`src/rtl/seq_div.sv`:
```
// -----------------------------------------------------------------------------
// seq_div : sequential unsigned restoring divider, one quotient bit per clock.
//
// Ports
//   clk          rising-edge clock
//   rst          asynchronous reset, active low
//   start        request pulse, only looked at while idle
//   a, b         dividend / divisor (unsigned), latched when start is accepted
//   quo, rem     registered quotient / remainder, held until the next completion
//   finish       one-cycle completion strobe
//   busy         high from acceptance until the return to idle
//   div_by_zero  raised with finish when b was 0, cleared by the next accepted start
//
// Timing: accepted at edge E, results and finish appear at edge E+WIDTH
// (E+1 for a zero divisor), and the block is idle again one edge later.
// -----------------------------------------------------------------------------
module seq_div #(
    parameter int WIDTH = 8
) (
    input  logic             clk,
    input  logic             rst,
    input  logic             start,
    input  logic [WIDTH-1:0] a,
    input  logic [WIDTH-1:0] b,
    output logic [WIDTH-1:0] quo,
    output logic [WIDTH-1:0] rem,
    output logic             finish,
    output logic             busy,
    output logic             div_by_zero
);

    localparam int CNT_W = $clog2(WIDTH + 1);

    typedef enum logic [1:0] {
        IDLE = 2'd0,
        CALC = 2'd1,
        DONE = 2'd2
    } state_t;

    state_t             state_q, state_d;
    logic [WIDTH-1:0]   dvd_q, dvd_d;      // dividend, quotient bits shift in at the LSB
    logic [WIDTH-1:0]   dvs_q, dvs_d;      // divisor
    logic [WIDTH-1:0]   r_q, r_d;          // partial remainder, always < divisor
    logic [CNT_W-1:0]   cnt_q, cnt_d;      // iterations left
    logic [WIDTH-1:0]   quo_q, quo_d;
    logic [WIDTH-1:0]   rem_q, rem_d;
    logic               fin_q, fin_d;
    logic               busy_q, busy_d;
    logic               dz_q, dz_d;

    // One restoring step. The shifted remainder needs WIDTH+1 bits; when it is
    // >= divisor the difference is below the divisor, so WIDTH bits hold it.
    logic [WIDTH:0]     r_sh;
    logic               q_bit;
    logic [WIDTH-1:0]   r_nxt;

    always_comb begin
        r_sh  = {r_q, dvd_q[WIDTH-1]};
        q_bit = (r_sh >= {1'b0, dvs_q});
        r_nxt = q_bit ? (r_sh[WIDTH-1:0] - dvs_q) : r_sh[WIDTH-1:0];
    end

    always_comb begin
        state_d = state_q;
        dvd_d   = dvd_q;
        dvs_d   = dvs_q;
        r_d     = r_q;
        cnt_d   = cnt_q;
        quo_d   = quo_q;
        rem_d   = rem_q;
        fin_d   = 1'b0;
        busy_d  = busy_q;
        dz_d    = dz_q;

        unique case (state_q)
            IDLE: begin
                if (start) begin
                    dvd_d   = a;
                    dvs_d   = b;
                    r_d     = '0;
                    cnt_d   = CNT_W'(WIDTH);
                    busy_d  = 1'b1;
                    dz_d    = 1'b0;
                    state_d = CALC;
                end
            end
            CALC: begin
                if (dvs_q == '0) begin
                    // Zero divisor resolves on the first cycle after acceptance
                    // without iterating: saturated quotient, dividend as remainder.
                    quo_d   = '1;
                    rem_d   = dvd_q;
                    dz_d    = 1'b1;
                    fin_d   = 1'b1;
                    state_d = DONE;
                end else begin
                    r_d   = r_nxt;
                    dvd_d = {dvd_q[WIDTH-2:0], q_bit};
                    cnt_d = cnt_q - CNT_W'(1);
                    if (cnt_q == CNT_W'(1)) begin
                        quo_d   = {dvd_q[WIDTH-2:0], q_bit};
                        rem_d   = r_nxt;
                        fin_d   = 1'b1;
                        state_d = DONE;
                    end
                end
            end
            DONE: begin
                busy_d  = 1'b0;
                state_d = IDLE;
            end
            default: begin
                busy_d  = 1'b0;
                state_d = IDLE;
            end
        endcase
    end

    always_ff @(posedge clk or negedge rst) begin
        if (!rst) begin
            state_q <= IDLE;
            dvd_q   <= '0;
            dvs_q   <= '0;
            r_q     <= '0;
            cnt_q   <= '0;
            quo_q   <= '0;
            rem_q   <= '0;
            fin_q   <= 1'b0;
            busy_q  <= 1'b0;
            dz_q    <= 1'b0;
        end else begin
            state_q <= state_d;
            dvd_q   <= dvd_d;
            dvs_q   <= dvs_d;
            r_q     <= r_d;
            cnt_q   <= cnt_d;
            quo_q   <= quo_d;
            rem_q   <= rem_d;
            fin_q   <= fin_d;
            busy_q  <= busy_d;
            dz_q    <= dz_d;
        end
    end

    assign quo         = quo_q;
    assign rem         = rem_q;
    assign finish      = fin_q;
    assign busy        = busy_q;
    assign div_by_zero = dz_q;

endmodule

```
`config.mk`:
```
export PLATFORM = asap7
export DESIGN_NAME = seq_div
export DESIGN_NICKNAME = d
export VERILOG_FILES = /design/src/rtl/seq_div.sv
export SDC_FILE = /design/constraint.sdc
export NUM_CORES = 1
export LEC_CHECK = 0
export BUFFER_PORTS_ARGS = -buffer_cell BUFx2_ASAP7_75t_R
export CAP_MARGIN = 10
export CORE_MARGIN = 2
export CORE_UTILIZATION = 36
export CORNER = WC
export CTS_CLUSTER_DIAMETER = 8
export DETAILED_ROUTE_END_ITERATION = 12
export GPL_ROUTABILITY_DRIVEN = 0
export RECOVER_POWER = 50
export SLEW_MARGIN = 10
export SYNTH_ARGS = -nofsm -noshare
export SYNTH_HDL_FRONTEND = slang
export SYNTH_SLANG_ARGS = --single-unit
```
`constraint.sdc`:
```
# times in ps, capacitances in fF
create_clock -name clk -period 550 [get_ports clk]
set_input_delay 55 -clock clk [delete_from_list [all_inputs] [get_ports clk]]
set_output_delay 55 -clock clk [all_outputs]
set_load 3 [all_outputs]
```
==> results.txt, run 1 <==
Mapped Area: 42.7 sq um
F_max: 1850 MHz
Simple-gate area share of the yosys netlist: 15.8%
Avg WL per Cell: 1.96 um
XOR/XNOR Fraction of Synth Area: 6.00%
Non-Filler Instances: 484
Power per cell area: 12100 nW/um^2
Synth Instances: 301
Share of cells above drive strength 1: 32.0%
CTS H-tree depth: 2
Vias/cell: 6.68
CTS root buf: BUFx4
Setup Crit Path Kind: flip-flop to flip-flop
Crit path max fanout: 11
Clock Latency Late Sink: 86 ps
Main combinational cell family by area after synthesis: compound AO/OA/AOI/OAI gates
Effective utilization at floorplan: 37.6%
Final worst path period share: 98.1%
Setup bufs post-CTS: 0
Hold_buf cts: 9
CTS clk-pin slew, worst paths: 44 ps
Post-synth top area cell: DFFASRHQNx1
Hold Violations, Final: 0
Final Setup Violations: 0
IO Port Bufs: 37
Setup Skew: 5.42 ps
CTS tree: done
Shortest period the worst path allows: 540 ps
CP arrival: 599 ps
Via count: 3233
Area grow syn2layout: 19.6%
Req. time, crit path: 609 ps
CTS Buf Count: 5
Async SR Flop Fraction: 100%
RSZ-0062 raised after global routing: false
Core area: 114 sq um
Nets: 425
Slew Limit Fails: 0
Std cell rows: 39
Vias in the first global route: 2917
Compound-gate portion of the synthesized area: 24.5%
Worst min-delay path category: input port to asynchronous set/reset pin
DIE AREA: 222 sq um
Post-Route WL: 948 um
Synth warnings: 1
Setup TNS: 0 ps
First-pass GRT wire length: 1510 um
Clock Tree Buf Depth: 2
Diodes inserted: 0
Post-synthesis adder-cell area fraction: 1.40%
Status: finished clean
Largest cells by area after synthesis: DFFASRHQNx1, AO21x1, INVx1
Post-DP HPWL: 718 um
Pleak: 452 nW
Worst-Margin Slew: 224 ps
IO Count: 38
Netlist cell types: 39
Max-Cap Viols: 0
Post-route DRC: 0
Cts repair resizes: 0
Seq/Total Area, Yosys: 43.5%
# clock sinks: 49
Pre-antenna DRT Iters: 3
Peak supply drop: 3460 uV
GRT Util Overall: 5.13%
Overflow after GRT: 0
Synthesized flop and latch total: 49
Dpl cells: 463
Worst r2r path cells: 7
Worst setup SP type: flip-flop
Cell Area, Placed: 49.4 sq um
Die Y-Extent: 14.9 um
Detailed Route Iter0 Violations: 175
CP endpoint kind: flip-flop
Synth top area share: 43.5%
Die X-Extent: 14.9 um
Rel. slew slack: 30.1%
Syn_area_per_cell: 0.142 sq um
Antenna viol nets, final: 0
Cell area after layout: 51.1 sq um
Largest net degree at the start of global routing: 34
Ys flop type: DFFASRHQNx1
[per-layer routing]
metal / routed length, um / GRT usage (%) / up-vias
M7: 0 / 0 / -
M6: 0 / 0 / 0
M5: 49 / 2.32 / 0
M4: 85 / 1.15 / 33
M3: 443 / 9.77 / 202
M2: 370 / 11.8 / 1814
M1: - / - / 1184
[logic make-up after synthesis]
group | after synthesis
AND/OR/NAND/NOR | 75
buffers and inverters | 66
AO/OA/AOI/OAI | 90
other | 1
XOR/XNOR | 16
adder cells (fa/ha/maj) | 4
flip-flops | 49
[flip-flops by register name (all words and copies together), names as in the netlist, 2 cells and up]
register	flops
dvd_q	8
dvs_q	8
quo	8
r_q	8
rem	8
cnt_q	4
state_q	2
[worst max-delay path, cell delays in order, from the launching register on]
cell,delay (ps)
DFFASRHQNx1,134
INVx4,24
OA211x2,60
AO221x1,56
OA21x2,57
OAI21x1,77
AO21x1,55
OA222x2,50
[report_power, final]
part | switching (W) | internal (W)
registers | 0.0000388 | 0.000139
clock network | 0.0000282 | 0.0000158
logic | 0.000198 | 0.000199
total | 0.000265 | 0.000354
[synth_stat cells, types with 2 or more instances]
library cell / instances
DFFASRHQNx1: 49
INVx1: 47
AO21x1: 31
NAND2x1: 23
AND3x1: 15
NOR2x1: 14
OA211x2: 12
XNOR2x2: 11
AO221x1: 8
AND2x2: 7
BUFx2: 7
OR3x1: 7
AO32x1: 6
AOI21x1: 6
OA21x2: 6
OAI21x1: 6
AO22x1: 5
XOR2x2: 5
BUFx3: 4
AND4x1: 3
MAJx2: 3
OA222x2: 3
AND4x2: 2
AO31x2: 2
BUFx6f: 2
INVx2: 2
OAI22x1: 2
OR2x2: 2
[layout by cell type, fill, tap and decap left out, drive strengths merged]
master and count:
NAND2 23, AND2 7, TIEHI 49, OAI21 6, OA211 12, AO22 5
OA21 6, INV 52, OR4 1, AO21 31, BUF 71, AO221 8
AOI22 1, AOI21 6, AND4 5, NOR2 14, AO32 6, OA222 3
DFFASRHQN 49, OR2 2, XOR2 5, MAJ 3, OR3 7, AO31 2
AND3 15, OAI22 2, FA 1, AO222 1, NAND3 1, AOI221 1
XNOR2 11
[worst paths after layout]
check,startpoint,end,slack [ps]
max in group asynchronous,rst,dvs_q[4],380
hold reg to reg,div_by_zero,div_by_zero,82
setup / recovery,dvs_q[1],rem[1],10
min in group clk,b[2],dvs_q[2],19
setup reg to reg,dvs_q[1],rem[1],10
hold / removal,rst,quo[5],5
[metrics by stage]
| stage | total power (W) | util [%] | hold WS [ps] | setup slack, ps |
|---|---|---|---|---|
| finish | 0.000620 | 44.9 | 5.43 | 10.3 |
| floorplan | 0.000534 | - | 26.8 | 17.6 |
| CTS | 0.000620 | 44.7 | 0.104 | 15.1 |
| global route | 0.000646 | 44.9 | 12.4 | 0.259 |
| detailed placement | 0.000575 | 43.5 | 84.3 | 20.6 |
| global placement | 0.000573 | 43.5 | 83.0 | 30.7 |
[final cells by class]
type	count	area [sq um]
fill	583	62.6
multi-input combinational	185	20.4
sequential	49	18.6
timing repair buffer	65	4.74
tap	78	2.27
inverter	50	2.26
tie	49	2.14
clock buffer	6	0.583
clock inverter	2	0.175
(Power assumes the default switching activity.)
==> run 2, diff against run 1 <==
- PLACE_DENSITY: default -> 0.61
==> results.txt, run 2 (synthesis results as in run 1) <==
Setup TNS: 0 ps
Core area: 114 sq um
Std cell rows: 39
Post-Route WL: 933 um
Post-DP HPWL: 717 um
RSZ-0062 raised after global routing: false
Worst-Margin Slew: 207 ps
Final worst path period share: 96.2%
R2r endpoint: r_q[0]
Antenna viol nets, final: 0
Failing checks: negative hold slack
IO Count: 38
Final total power: 0.000617 W
CP arrival: 589 ps
Die X-Extent: 14.9 um
DIE AREA: 222 sq um
Clock Latency Late Sink: 86 ps
Avg WL per Cell: 1.94 um
Non-Filler Instances: 482
Rel. slew slack: 35.4%
Diodes inserted: 0
RR Startpoint: dvs_q[5]
Shortest period the worst path allows: 529 ps
Slew Limit Fails: 0
DR WL M3: 446 um
CTS root buf: BUFx4
Pre-antenna DRT Iters: 4
Area grow syn2layout: 19.3%
Nets: 423
Worst min-delay path category: input port to asynchronous set/reset pin
Die Y-Extent: 14.9 um
Largest net degree at the start of global routing: 32
Peak supply drop: 4150 uV
Leading cell type in the layout, fill and taps excluded: BUFx2
Hold Violations, Final: 6
Final Setup Violations: 0
Crit path max fanout: 11
IO Port Bufs: 37
Worst setup endpoint: r_q[0]
Status: finished, violations left
Vias in the first global route: 2927
Setup crit start: dvs_q[5]
Most frequent cells in the layout: BUFx2, DFFASRHQNx1, TIEHIx1
Power per cell area: 12100 nW/um^2
Dpl cells: 462
CTS Buf Count: 5
M4 WL: 74 um
Post-route DRC: 0
Worst hold margin: -0.791 ps
Vias/cell: 6.61
Cts repair resizes: 0
GRT Util Overall: 5.02%
CTS clk-pin slew, worst paths: 44 ps
CTS H-tree depth: 2
Overflow after GRT: 0
CTS tree: done
Setup Crit Path Kind: flip-flop to flip-flop
Clock Tree Buf Depth: 2
# clock sinks: 49
Setup Skew: 5.84 ps
Detailed Route Iter0 Violations: 67
Via count: 3184
R2r setup slk: 21 ps
Effective utilization at floorplan: 37.6%
Worst setup SP type: flip-flop
Max-Cap Viols: 0
First-pass GRT wire length: 1480 um
Pleak: 450 nW
Req. time, crit path: 610 ps
Top Metal Used: M5
Share of cells above drive strength 1: 31.7%
CP endpoint kind: flip-flop
Wire length on M2: 361 um
F_max: 1890 MHz
Worst r2r path cells: 7
[run 2: critical path, stage by stage, from the launching register on]
cell         delay, ps
DFFASRHQNx1        129
XNOR2x2             77
NAND2x1             32
OR4x1               34
AND4x2              71
OAI21x1             58
NAND3x1             60
AO31x2              40
[run 2: area by class of cell]
class	count	area, sq um
Tap cell	78	2.27
Fill cell	628	62.8
Inverter	50	2.26
Tie cell	49	2.14
Multi-Input combinational cell	185	20.4
Sequential cell	49	18.6
Timing Repair Buffer	63	4.59
Clock inverter	2	0.175
Clock buffer	6	0.583
[run 2: stage by stage]
stage               area, sq um  hold slack (ps)  setup slack, ps  util, %
CTS                        50.7            0.228             25.0     44.6
finish                     51.0           -0.791             20.8     44.8
detailed placement         49.4             84.3             30.1     43.4
global placement           49.4             83.1             36.0     43.4
floorplan                  44.8             26.8             17.6        -
global route               51.0            0.274             7.56     44.8
[run 2: power breakdown]
group | total (W) | switching (W) | internal [W]
combinational | 0.000393 | 0.000195 | 0.000198
clock | 0.0000443 | 0.0000284 | 0.0000158
sequential | 0.000179 | 0.0000395 | 0.000139
total | 0.000617 | 0.000263 | 0.000353
[run 2: worst min-delay path by stage]
stage	from	end	slack, ps	cells past startpoint
2_1_floorplan	rst	busy	27	0
4_1_cts	a[0]	dvd_q[0]	0.2	2
5_1_grt	a[0]	dvd_q[0]	0.3	2
3_5_place_dp	div_by_zero	div_by_zero	84	1
6_report	rst	quo[5]	-0.8	1
3_3_place_gp	div_by_zero	div_by_zero	83	1
[run 2: timing repair]
action / 4_1_cts / 5_1_grt
hold buffers: 8 / 4
setup buffers: 0 / 0
hold endpoints to repair: 8 / 4
[run 2: routing by layer]
| layer | track usage [%] | up-vias |
|---|---|---|
| M1 | - | 1180 |
| M2 | 11.0 | 1778 |
| M3 | 9.94 | 193 |
| M4 | 1.34 | 33 |
| M5 | 2.23 | 0 |
| M6 | 0 | 0 |
| M7 | 0 | - |
==> run 3, diff against run 2 <==
- CTS_CLUSTER_DIAMETER: 8 -> default
- MAX_ROUTING_LAYER: default -> M5
==> results.txt, run 3 (synthesis results as in run 1) <==
Clock Tree Buf Depth: 2
Detailed Route Iter0 Violations: 115
CP bufs+invs: 1
Final Setup Violations: 0
Setup ws final: 19.6 ps
First-pass GRT wire length: 1470 um
Overflow after GRT: 0
Crit path max fanout: 11
CP arrival: 590 ps
Effective utilization at floorplan: 37.6%
Peak supply drop: 4870 uV
Nets: 423
# clock sinks: 49
Req. time, crit path: 609 ps
Pre-CTS setup slack: 29.3 ps
Core area: 114 sq um
Diodes inserted: 0
IO Count: 38
Cell family with the largest share of critical-path delay: compound AO/OA/AOI/OAI gates
Pre-antenna DRT Iters: 4
Post-DP HPWL: 716 um
Area of the multi-input gates: 20.4 sq um
CTS tree: done
F_max: 1890 MHz
Std cell rows: 39
Vias in the first global route: 2946
Worst setup SP type: flip-flop
Largest net degree at the start of global routing: 32
GRT Util Overall: 6.51%
Max-Cap Viols: 0
Slowest stage delay, CP: 133 ps
Worst min-delay path category: input port to asynchronous set/reset pin
Hold Violations, Final: 0
Die X-Extent: 14.9 um
Area grow syn2layout: 19.3%
Share of cells above drive strength 1: 31.7%
Antenna viol nets, final: 0
Status: finished clean
Clock Latency Late Sink: 86 ps
Power per cell area: 12100 nW/um^2
Worst-Margin Slew: 210 ps
Pleak: 450 nW
Shortest period the worst path allows: 530 ps
Post-route DRC: 0
Filler Cell Count: 596
Vias/cell: 6.62
Avg WL per Cell: 1.93 um
Slew Limit Fails: 0
Setup Skew: 6.94 ps
Cts repair resizes: 0
RSZ-0062 raised after global routing: false
CTS Buf Count: 5
CP endpoint kind: flip-flop
Setup Crit Path Kind: flip-flop to flip-flop
Rel. slew slack: 34.5%
CTS root buf: BUFx4
DIE AREA: 222 sq um
CTS H-tree depth: 2
Max stage delay cell, worst path: DFFASRHQNx1
Most frequent cells in the layout: BUFx2, DFFASRHQNx1, TIEHIx1
Final core utilization: 44.8%
Setup TNS: 0 ps
Via count: 3191
Leading cell type in the layout, fill and taps excluded: BUFx2
Final worst path period share: 96.4%
IO Port Bufs: 37
Critical path cell sequence: INVx4 -> OA211x2 -> AO221x1 -> OA21x2 -> OAI21x1 -> AO21x1 -> OA222x2
Die Y-Extent: 14.9 um
Post-Route WL: 928 um
CTS clk-pin slew, worst paths: 42 ps
Register area: 18.6 sq um
==> run 3: final cells by class <==
type	count	share of cell area, %
Sequential cell	49	36.4
Timing Repair Buffer	63	9.01
Clock inverter	2	0.343
Multi-Input combinational cell	185	40.0
Tie cell	49	4.20
Inverter	50	4.43
Clock buffer	6	1.14
Tap cell	78	4.46
==> run 3: power breakdown <==
| part | switching [W] | leakage, nW | internal (W) |
|---|---|---|---|
| Clock | 0.0000278 | 12.0 | 0.0000159 |
| Combinational | 0.000195 | 324 | 0.000198 |
| Sequential | 0.0000395 | 114 | 0.000139 |
| Total | 0.000263 | 450 | 0.000353 |
==> run 3: what timing repair did <==
action,CTS,global route
setup buffers,0,0
endpoints found under the hold margin,10,2
hold buffers,10,2
endpoints found under the setup margin,0,0
==> run 3: final timing paths <==
path / cells past startpoint / to / slack (ps) / start
max: 7 / rem[1] / 20 / dvs_q[1]
min: 1 / quo[5] / 1 / rst
max reg2reg: 7 / rem[1] / 20 / dvs_q[1]
min reg2reg: 1 / div_by_zero / 83 / div_by_zero
max in group asynchronous: 2 / dvd_q[2] / 377 / rst
min in group clk: 2 / dvd_q[2] / 4 / a[2]
==> run 3: metal layers <==
metal	up-vias	routed length (um)	track usage, %
M1	1180	-	-
M2	1805	357	10.9
M3	177	443	9.89
M4	29	74	1.26
M5	0	52	2.34
M6	0	0	-
M7	-	0	-
==> run 3: through the flow <==
stage / std cells / total power, W / area, sq um / hold WS [ps]
6_report: 482 / 0.000616 / 51.0 / 1.17
2_1_floorplan: 349 / 0.000534 / 44.8 / 26.8
4_1_cts: 480 / 0.000618 / 50.8 / 1.27
3_3_place_gp: 462 / 0.000571 / 49.4 / 83.1
3_5_place_dp: 462 / 0.000574 / 49.4 / 84.3
5_1_grt: 482 / 0.000643 / 51.0 / 0.915
